`src/rtl/iob_prio_dec_pkg.sv`:
```
// Shared definitions for the index-to-mask priority decoder.
// State encodings and the default mask width live here.
package iob_prio_dec_pkg;

  localparam int unsigned W_DEF = 8;

  typedef enum logic {
    ACCUM = 1'b0,
    HOLD  = 1'b1
  } state_e;

endpackage

```
`src/rtl/iob_prio_dec_onehot.sv`:
```
// Combinational index to one-hot decode.
// Index W decodes to no bit; anything above W is flagged out of range.
module iob_prio_dec_onehot
  import iob_prio_dec_pkg::*;
#(
  parameter int W  = W_DEF,
  parameter int IW = $clog2(W + 1)
) (
  input  logic [IW-1:0] idx_i,
  output logic [W-1:0]  bit_o,
  output logic          oor_o
);

  always_comb begin
    bit_o = '0;
    for (int i = 0; i < W; i++) begin
      bit_o[i] = (idx_i == IW'(i));
    end
  end

  assign oor_o = (idx_i > IW'(W));

endmodule

```
`src/rtl/iob_prio_dec.sv`:
```
// Accumulates encoded index beats into an OR mask and hands the
// mask off with a valid/ready handshake; sticky out-of-range flag.
module iob_prio_dec
  import iob_prio_dec_pkg::*;
#(
  parameter int W  = W_DEF,
  parameter int IW = $clog2(W + 1)
) (
  input  logic          clk_i,
  input  logic          arst_n_i,
  input  logic          cke_i,
  input  logic          idx_valid_i,
  input  logic [IW-1:0] idx_i,
  input  logic          idx_last_i,
  output logic          idx_ready_o,
  output logic          mask_valid_o,
  output logic [W-1:0]  mask_o,
  input  logic          mask_ready_i,
  output logic          err_o,
  input  logic          err_clr_i
);

  state_e         state_q;
  logic [W-1:0]   acc_q;
  logic [W-1:0]   acc_d;
  logic [W-1:0]   mask_q;
  logic           mval_q;
  logic           err_q;
  logic [W-1:0]   beat_bit;
  logic           beat_oor;
  logic           xfer;

  iob_prio_dec_onehot #(
    .W  (W),
    .IW (IW)
  ) u_onehot (
    .idx_i (idx_i),
    .bit_o (beat_bit),
    .oor_o (beat_oor)
  );

  assign idx_ready_o = (state_q == ACCUM);
  assign xfer        = idx_valid_i & idx_ready_o & cke_i;
  assign acc_d       = acc_q | beat_bit;

  always_ff @(posedge clk_i or negedge arst_n_i) begin
    if (!arst_n_i) begin
      state_q <= ACCUM;
      acc_q   <= '0;
      mask_q  <= '0;
      mval_q  <= 1'b0;
      err_q   <= 1'b0;
    end else if (cke_i) begin
      // A new error wins over a clear in the same cycle
      if (xfer && beat_oor) begin
        err_q <= 1'b1;
      end else if (err_clr_i) begin
        err_q <= 1'b0;
      end
      unique case (state_q)
        ACCUM: begin
          if (xfer) begin
            if (idx_last_i) begin
              mask_q  <= acc_d;
              acc_q   <= '0;
              mval_q  <= 1'b1;
              state_q <= HOLD;
            end else begin
              acc_q <= acc_d;
            end
          end
        end
        HOLD: begin
          if (mask_ready_i) begin
            mval_q  <= 1'b0;
            state_q <= ACCUM;
          end
        end
        default: state_q <= ACCUM;
      endcase
    end
  end

  assign mask_valid_o = mval_q;
  assign mask_o       = mask_q;
  assign err_o        = err_q;

endmodule

```
`config.mk`:
```
export PLATFORM = asap7
export DESIGN_NAME = iob_prio_dec
export DESIGN_NICKNAME = d
export VERILOG_FILES = /design/src/rtl/iob_prio_dec_pkg.sv /design/src/rtl/iob_prio_dec_onehot.sv /design/src/rtl/iob_prio_dec.sv
export SDC_FILE = /design/constraint.sdc
export NUM_CORES = 1
export LEC_CHECK = 0
export BUFFER_PORTS_ARGS = -buffer_cell BUFx2_ASAP7_75t_R
export CORE_AREA = 1 1 6.4 8.6
export CORNER = TC
export CTS_CLUSTER_DIAMETER = 30
export DETAILED_ROUTE_END_ITERATION = 10
export DIE_AREA = 0 0 7.4 9.6
export SKIP_LAST_GASP = 1
export SLEW_MARGIN = 40
export SYNTH_ARGS = -nofsm -noshare
export SYNTH_HDL_FRONTEND = slang
export SYNTH_SLANG_ARGS = --single-unit
```
`constraint.sdc`:
```
# times in ps, capacitances in fF
create_clock -name clk_i -period 190 [get_ports clk_i]
set_input_delay 0 -clock clk_i [delete_from_list [all_inputs] [get_ports clk_i]]
set_output_delay 0 -clock clk_i [all_outputs]
set_load 2 [all_outputs]
```
# --- Word level (Yosys, flattened, before mapping) ---
# Index checks and enable logic that the tools add are counted.
word_totals:
  reg_bits: 19
  out_inout_bits: 11
  elab_cells: 38
classes:
  order_cmp: 1
  eq_ne: 10
  muxes: 11
  n_bitwise: 4
  n_reduce_logical: 7
op_table:
  columns: ["operator", "n"]
  rows:
  - ["$eq A4 B3 Y1 const B", 4]
  - ["$eq A4 B2 Y1 const B", 2]
  - ["$mux W1", 8]
  - ["$mux W8", 1]
  - ["$or A8 B8 Y8", 1]
  - ["$reduce_and A4 Y1", 2]
  - ["$eq A4 B1 Y1 const B", 1]
  - ["$gt A4 B4 Y1 const B", 1]
  - ["$logic_not A4 Y1", 1]
  - ["$ne A2 B2 Y1 const B", 2]
  - ["$pmux W1 S2", 2]
  - ["$reduce_and A3 Y1", 1]
  - ["$and A1 B1 Y1", 2]
  - ["$ne A2 B1 Y1 const B", 1]
  - ["$reduce_and A2 Y1", 1]
  - ["$reduce_bool A2 Y1", 1]
  - ["$logic_and A1 B1 Y1", 1]
  - ["$not A1 Y1", 1]

# --- Logic depth before layout (Yosys ltp) ---
# Gate-level depths: netlist of run 1.
depth:
  word_depth: 6
  depth_mapped: 5
  ltp_nobuf: 3

# --- Hierarchy ---
# A second synthesis of run 1 with hierarchy kept.
hier_totals:
  hier_cells: 97
  area_unflattened_um2: 14.259
modules_own_cells:
  columns: ["module", "instances", "cells_per_inst", "area_per_inst_um2", "seq_area_each_um2"]
  rows:
  - ["iob_prio_dec", 1, 81, 12.860, 7.203]
  - ["iob_prio_dec_onehot", 1, 16, 1.400, 0.000]

# --- Least setup slack after synthesis of run 1 ---
# OpenSTA, ideal clock, no wires.
synth_path:
  path_kind: "flip-flop to flip-flop"
  startpoint: "register state_q"
  endpoint: "register mask_q[4] (netlist: mask_o[4])"
  setup_ps: 22.1
  arrival_ps: 189.3
  path_slack_ps: -21.5
  stages_incl_launch_ff: 6
  path_buffers: 2
  synth_period_minus_slack_ps: 211.5
  path_cell_list: "DFFASRHQNx1 AND4x1 BUFx6f BUFx12f NOR2x2 AOI21x1"
synth_via:
  elab_chain_len: 4
synth_lines:
  columns: ["element", "line_no", "text"]
  rows:
  - ["start: declaration", "iob_prio_dec.sv:23", "state_e state_q;"]
  - ["start signal: assignment", "iob_prio_dec.sv:48", "state_q <= ACCUM;"]
  - ["start signal: assignment", "iob_prio_dec.sv:67", "state_q <= HOLD;"]
  - ["start signal: assignment", "iob_prio_dec.sv:76", "state_q <= ACCUM;"]
  - ["$not A1 Y1 *", null, null]
  - ["$and A1 B1 Y1 (2 in series)", "iob_prio_dec.sv:43", "assign xfer = idx_valid_i & idx_ready_o & cke_i;"]
  - ["$reduce_and A4 Y1 (no source line) *", null, null]
  - ["end signal: assignment", "iob_prio_dec.sv:50", "mask_q <= '0;"]
  - ["end signal: assignment", "iob_prio_dec.sv:64", "mask_q <= acc_d;"]
  - ["end: declaration", "iob_prio_dec.sv:26", "logic [W-1:0] mask_q;"]
# Mark *: on every way between the ends. The rest lies on a longest branch, timed or not.
# A chain may end at the register's enable or synchronous reset.

# --- Final worst setup path of run 1 ---
layout_path:
  startpoint: "register state_q"
  endpoint: "register mval_q (netlist: mask_valid_o)"
layout_via:
  elab_chain_len: 5
  elab_cells_between_ends: 8
  classes_between: "eq/ne (3); mux (1); bitwise (3); reduce/logical (1)"
layout_lines:
  columns: ["element", "line_no", "text"]
  rows:
  - ["$not A1 Y1", null, null]
  - ["$and A1 B1 Y1 (2 in series)", "iob_prio_dec.sv:43", null]
  - ["$ne A2 B1 Y1 (no source line)", null, null]
  - ["$reduce_and A4 Y1 (no source line)", null, null]
  - ["end signal: assignment", "iob_prio_dec.sv:51", "mval_q <= 1'b0;"]
  - ["end signal: assignment", "iob_prio_dec.sv:66", "mval_q <= 1'b1;"]
  - ["end signal: assignment", "iob_prio_dec.sv:75", "mval_q <= 1'b0;"]
  - ["end: declaration", "iob_prio_dec.sv:27", "logic mval_q;"]
# Parallel ways exist; a longest one is shown, timed or not.

==> impl_metrics.tcl, run 1 <==
set metrics [dict create \
    dr.pass1.iters 2 \
    seqPwrFrac 0.434 \
    hold_path_class "input port to register" \
    clock_path_buffers 2 \
    die_w_um 7.40 \
    place_area_um2 19.4 \
    synth_warnings 1 \
    cp_max_fo 6 \
    overflow 0 \
    dieArea_um2 71.0 \
    drive_gt1_frac 0.478 \
    fillers 222 \
    endpoint_kind "register" \
    p_sw_w 0.000118 \
    startpoint_type "register" \
    rsz0062_at_grt "true" \
    post-route-drc-count 0 \
    dieHeight_um 9.60 \
    areaGrowthSynthToFinish_pct 40.3 \
    critPathArrivalTime_ps 224 \
    fin_nets 173 \
    cts_tree "done" \
    hpwl_um 198 \
    intPower_w 0.000220 \
    power_w 0.000338 \
    cts_made_buffers 3 \
    grt_pass1_vias 980 \
    syn_inst 96 \
    cap_violations 0 \
    violations "setup timing" \
    grt_pass1_wl_um 425 \
    peakVddDrop_uv 5520 \
    viasPerCell 5.01 \
    slew_violations 0 \
    fmax_mhz 5170 \
    yosys.cell_types.count 27 \
    wl_um 261 \
    fin_ws_ps -3.61 \
    final_util 0.548 \
    ant_nets 0 \
    insertion_delay_ps 46 \
    ys_ff_latch 19 \
    finish.instance_area_um2 21.4 \
    htree_levels 1 \
    path_clk_slew_ps 34 \
    drt_iter0_markers 4 \
    worstPathRequired_ps 221 \
    gp_congestion 0.498 \
    worst_pin_slew_ps 82.7 \
    wl_per_cell_um 1.21 \
    pwr-share-clk 0.172 \
    rows 27 \
    track_usage 0.0468 \
    fin_crit_ps 194 \
    mappedNetlistArea_um2 15.2 \
    num_vias 1077 \
    diodes 0 \
    whs_ps 3.59 \
    port_buffers 21 \
    setup_violations 8 \
    p_sw_frac 0.349 \
    seq_area_frac_synth 0.473 \
    min_period_over_period 1.02 \
    cts-root-buf "BUFx2" \
    p_leak_nw 14.2 \
    skew_ps 4.36 \
    synth_area_per_cell_um2 0.159 \
    grt_max_degree 20 \
    io_pins 22 \
    cts_sinks 19 \
    worstSetupPathType "register to register" \
    run_status "complete, but fails checks" \
    coreArea_um2 39.0 \
    power_density_nw_per_um2 15800 \
    combinationalPowerShare 0.394 \
    hold_viol_final 0 \
    initial_utilization 0.391 \
    relSlewSlack 0.741 \
    place_ws_ps -5.65 \
]
## layer usage
metal  vias to the layer above  track usage  wire length (µm)
M7                           -            0                 0
M1                         436            -                 -
M4                          11       0.0203                18
M5                           0       0.0108                 5
M3                          40       0.0940               137
M6                           0            0                 0
M2                         590        0.103               100
## critical path: stages (launching register included)
cell and delay [ps]:
DFFASRHQNx1 66, BUFx3 25, AND3x4 34, NAND2x1 18, BUFx3 23, AOI22x1 12
## kinds of logic after synthesis
logic type             synth area share
other                           0.00287
and+or+nand+nor                   0.208
DFF                               0.473
buffers and inverters             0.102
AOI/OAI and AO/OA                 0.215
## cells in the mapped netlist
cell type,n,area (µm²)
OR4x1,4,0.408
OA21x2,4,0.408
AND3x4,1,0.204
AND4x1,4,0.408
BUFx12f,1,0.262
AO32x1,1,0.117
AND2x2,1,0.0875
AND3x1,2,0.175
BUFx6f,1,0.146
AND5x1,2,0.233
NAND3x1,1,0.160
NOR2x2,2,0.292
OR3x1,2,0.175
DFFASRHQNx1,19,7.20
NAND2x1,2,0.175
NOR2x1,3,0.262
AOI21x1,9,1.05
OAI21x1,1,0.117
INVx1,16,0.700
BUFx3,3,0.262
TIEHIx1,1,0.0437
OA31x2,6,1.31
OR2x2,5,0.437
INVx4,2,0.175
NAND2x2,1,0.146
AOI22x1,1,0.146
OA211x2,1,0.117
## layout by cell type, fill, tap and decap left out, drive strengths merged, types with 3 or more instances in the layout
cell type,synthesis,layout
OA31,6,6
AND4,4,4
OR4,4,4
INV,18,18
OA21,4,4
AND3,3,3
BUF,5,51
OR2,5,5
NOR2,5,5
TIEHI,1,19
DFFASRHQN,19,19
NAND2,3,4
AOI21,9,9
## metrics by stage
step | TNS [ps] | cells
3_5_place_dp | -27.5 | 190
4_1_cts | -16.8 | 211
6_report | -22.4 | 215
2_1_floorplan | -165 | 114
3_3_place_gp | -8.97 | 190
5_1_grt | -45.3 | 215
## area by class of cell
| class | instances | area (µm²) | share of cell area |
|---|---|---|---|
| clock buffers | 4 | 0.292 | 0.0137 |
| inverters | 18 | 0.875 | 0.0410 |
| multi-input cells | 54 | 6.88 | 0.322 |
| flip-flops and latches | 19 | 7.20 | 0.337 |
| well taps | 54 | 1.57 | 0.0737 |
| tie cells | 19 | 0.831 | 0.0389 |
| repair buffers | 47 | 3.70 | 0.173 |
## state kept, by name, summed over array words and instances (netlist names)
| signal | count |
|---|---|
| err_o | 1 |
| mask_valid_o | 1 |
| state_q | 1 |
| mask_o | 8 |
| acc_q | 8 |
## power groups by stage
stage,Clock (W),Combinational [W],Sequential [W]
2_1_floorplan,0,0.0000875,0.000151
3_3_place_gp,0,0.000125,0.000150
3_5_place_dp,0,0.000125,0.000151
4_1_cts,0.0000583,0.000133,0.000147
5_1_grt,0.0000618,0.000140,0.000148
6_report,0.0000582,0.000133,0.000147
## final timing paths
check / start / endpoint / slack [ps] / depth (start not counted)
max in group asynchronous: arst_n_i / acc_q[0] / 160 / 4
min in group asynchronous: arst_n_i / mask_o[0] / 5 / 4
worst max-delay path: state_q / mask_valid_o / -4 / 5
worst max register to register: state_q / mask_valid_o / -4 / 5
worst min register to register: mask_o[3] / mask_o[3] / 55 / 1
worst min-delay path: cke_i / state_q / 4 / 4
## what timing repair did
action | 4_1_cts | 5_1_grt
pin swaps | 5 | 0
endpoints found under the setup margin | 11 | 11
gates resized for setup | 1 | 1
endpoints found under the hold margin | 34 | 0
gates cloned | 1 | 0
setup buffers | 1 | 4
hold buffers | 15 | 0
(Power assumes the default switching activity.)
==> run 2: changes to the inputs <==
--- a/config.mk
+++ b/config.mk
@@ -5,12 +5,13 @@
 export SDC_FILE = /design/constraint.sdc
 export NUM_CORES = 1
 export LEC_CHECK = 0
+export ABC_AREA = 1
 export BUFFER_PORTS_ARGS = -buffer_cell BUFx2_ASAP7_75t_R
-export CORE_AREA = 1 1 6.4 8.6
+export CORE_AREA = 1 1 6.5 8.9
 export CORNER = TC
 export CTS_CLUSTER_DIAMETER = 30
 export DETAILED_ROUTE_END_ITERATION = 10
-export DIE_AREA = 0 0 7.4 9.6
+export DIE_AREA = 0 0 7.5 9.9
 export SKIP_LAST_GASP = 1
 export SLEW_MARGIN = 40
 export SYNTH_ARGS = -nofsm -noshare
==> impl_metrics.tcl, run 2 <==
set metrics [dict create \
    run_status "complete, but fails checks" \
    violations "setup timing" \
    ys_ff_latch 19 \
    post-route-drc-count 0 \
    intPower_w 0.000133 \
    ant_nets 0 \
    final_cells 221 \
    post-cts-setup-buffers 0 \
    fin_crit_ps 190 \
    fillers 246 \
    final_cell_mix "BUFx2, INVx1, AOI21x1, DFFASRHQNx1, TIEHIx1" \
    cts_tree "done" \
    seqPwrFrac 0.398 \
    coreArea_um2 41.2 \
    wl_per_cell_um 1.34 \
    register_area_um2 7.20 \
    slew_violations 0 \
    track_usage 0.0533 \
    wl_um 297 \
    overflow 0 \
    synth_warnings 1 \
    cap_violations 0 \
    cp_max_fo 8 \
    drt_iter0_markers 16 \
    cts_sinks 19 \
    p_leak_nw 13.6 \
    combinationalPowerShare 0.339 \
    hpwl_um 236 \
    htree_levels 1 \
    die_w_um 7.50 \
    hold_path_class "input port to register" \
    io_pins 22 \
    grt_pass1_wl_um 519 \
    yosysMostFrequentCell "INVx1" \
    dieHeight_um 9.90 \
    cts-root-buf "BUFx2" \
    fin_nets 177 \
    worstPathRequired_ps 217 \
    place_area_um2 20.2 \
    rows 28 \
    seq_area_frac_synth 0.443 \
    critPathArrivalTime_ps 217 \
    synth_top_area_cell "DFFASRHQNx1" \
    dieArea_um2 74.3 \
    p_sw_w 0.0000857 \
    drive_gt1_frac 0.291 \
    synth_common_cells "INVx1, AOI21x1, DFFASRHQNx1" \
    initial_utilization 0.394 \
    peakVddDrop_uv 4540 \
    worst_pin_slew_ps 81.7 \
    final_common_cell "BUFx2" \
    clock_path_buffers 2 \
    gp_congestion 0.483 \
    grt_pass1_vias 1154 \
    dp_cells 204 \
    viasPerCell 5.05 \
    totalNegativeSetupSlack_ps -0.00241 \
    port_buffers 21 \
    areaGrowthSynthToFinish_pct 32.1 \
    hold_viol_final 0 \
    relSlewSlack 0.745 \
    synth_ff_type "DFFASRHQNx1" \
    mappedNetlistArea_um2 16.3 \
    skew_ps 3.19 \
    syn_inst 108 \
    fmax_mhz 5260 \
    multiInputGateArea_um2 7.35 \
    cts_made_buffers 3 \
    p_sw_frac 0.392 \
    startpoint_type "register" \
    diodes 0 \
    yosysTopAreaCellShare 0.443 \
    synthTopCellsByArea "DFFASRHQNx1, AOI21x1, OAI21x1" \
    min_period_over_period 1.00 \
    rsz0062_at_grt "true" \
    setup_violations 1 \
    synth_area_per_cell_um2 0.151 \
    grt_max_degree 20 \
    finish.instance_area_um2 21.5 \
    yosys.cell_types.count 20 \
    fin_ws_ps -0.00241 \
    insertion_delay_ps 45 \
    num_vias 1116 \
    worstSetupPathType "register to register" \
    endpoint_kind "register" \
    power_density_nw_per_um2 10200 \
    path_clk_slew_ps 33 \
    async_reset_ff_frac 1.00 \
    pwr-share-clk 0.263 \
    dr.pass1.iters 2 \
]
-- run 2: cell count changes after synthesis, sizes merged, moves of 4 or more --
cell / previous run / this run
INV: 18 / 26
NOR3: 0 / 9
AND4: 4 / 0
OA31: 6 / 0
OAI21: 1 / 17
AOI21: 9 / 19
OR4: 4 / 0
OR2: 5 / 0
-- run 2: kinds of logic after synthesis --
kind of cell,share of synthesized area
simple gates,0.182
flops,0.443
compound gates,0.270
other cells,0.00269
buf+inv,0.102
-- run 2: power by group through the flow --
stage / Sequential, W / Combinational, W / Clock, W
5_1_grt: 0.0000875 / 0.0000782 / 0.0000610
4_1_cts: 0.0000872 / 0.0000746 / 0.0000581
3_5_place_dp: 0.0000898 / 0.0000694 / 0
6_report: 0.0000870 / 0.0000741 / 0.0000576
2_1_floorplan: 0.0000900 / 0.0000486 / 0
3_3_place_gp: 0.0000895 / 0.0000684 / 0
-- run 2: layout make-up --
type                            instances  share of cell area
Multi-Input combinational cell         59               0.342
Sequential cell                        19               0.335
Timing Repair Buffer                   38               0.140
Tap cell                               56              0.0760
Inverter                               26              0.0543
Tie cell                               19              0.0387
Clock buffer                            4              0.0136
-- run 2: path summary, 6_finish.rpt --
path / start / to / slack [ps] / cells past startpoint
worst min-delay path: idx_i[2] / mask_o[1] / 1 / 4
worst max register to register: state_q / acc_q[4] / -0.002 / 3
worst max-delay path: state_q / acc_q[4] / -0.002 / 3
worst min register to register: mask_valid_o / mask_valid_o / 56 / 1
min in group asynchronous: arst_n_i / mask_o[1] / 4 / 4
max in group asynchronous: arst_n_i / mask_o[7] / 161 / 4
-- run 2: timing repair --
action / 4_1_cts / 5_1_grt
pin swaps: 1 / 2
endpoints found under the setup margin: 4 / 13
hold buffers: 13 / 0
gates resized for setup: 0 / 0
hold endpoints to repair: 34 / 0
-- run 2: through the flow --
step	worst slack (ps)	power (W)	hold slack (ps)	utilization
4_1_cts	0.146	0.000220	1.48	0.521
3_3_place_gp	1.94	0.000158	14.4	0.491
2_1_floorplan	-13.9	0.000139	-21.2	-
3_5_place_dp	-3.13	0.000159	15.0	0.491
6_report	-0.00241	0.000219	1.04	0.521
5_1_grt	-4.28	0.000227	1.44	0.521
-- run 2: routing by layer --
metal | global-route usage | vias to the layer above | wire length (µm)
M1 | - | 436 | -
M2 | 0.107 | 615 | 105
M3 | 0.115 | 51 | 160
M4 | 0.0131 | 14 | 16
M5 | 0.0234 | 0 | 15
M6 | 0 | 0 | 0
M7 | 0 | - | 0
-- run 2: worst max-delay path, stage by stage, from the launching register on --
cell and delay (ps):
DFFASRHQNx1 83, NAND2x1 31, NOR3x2 36, NOR3x1 20
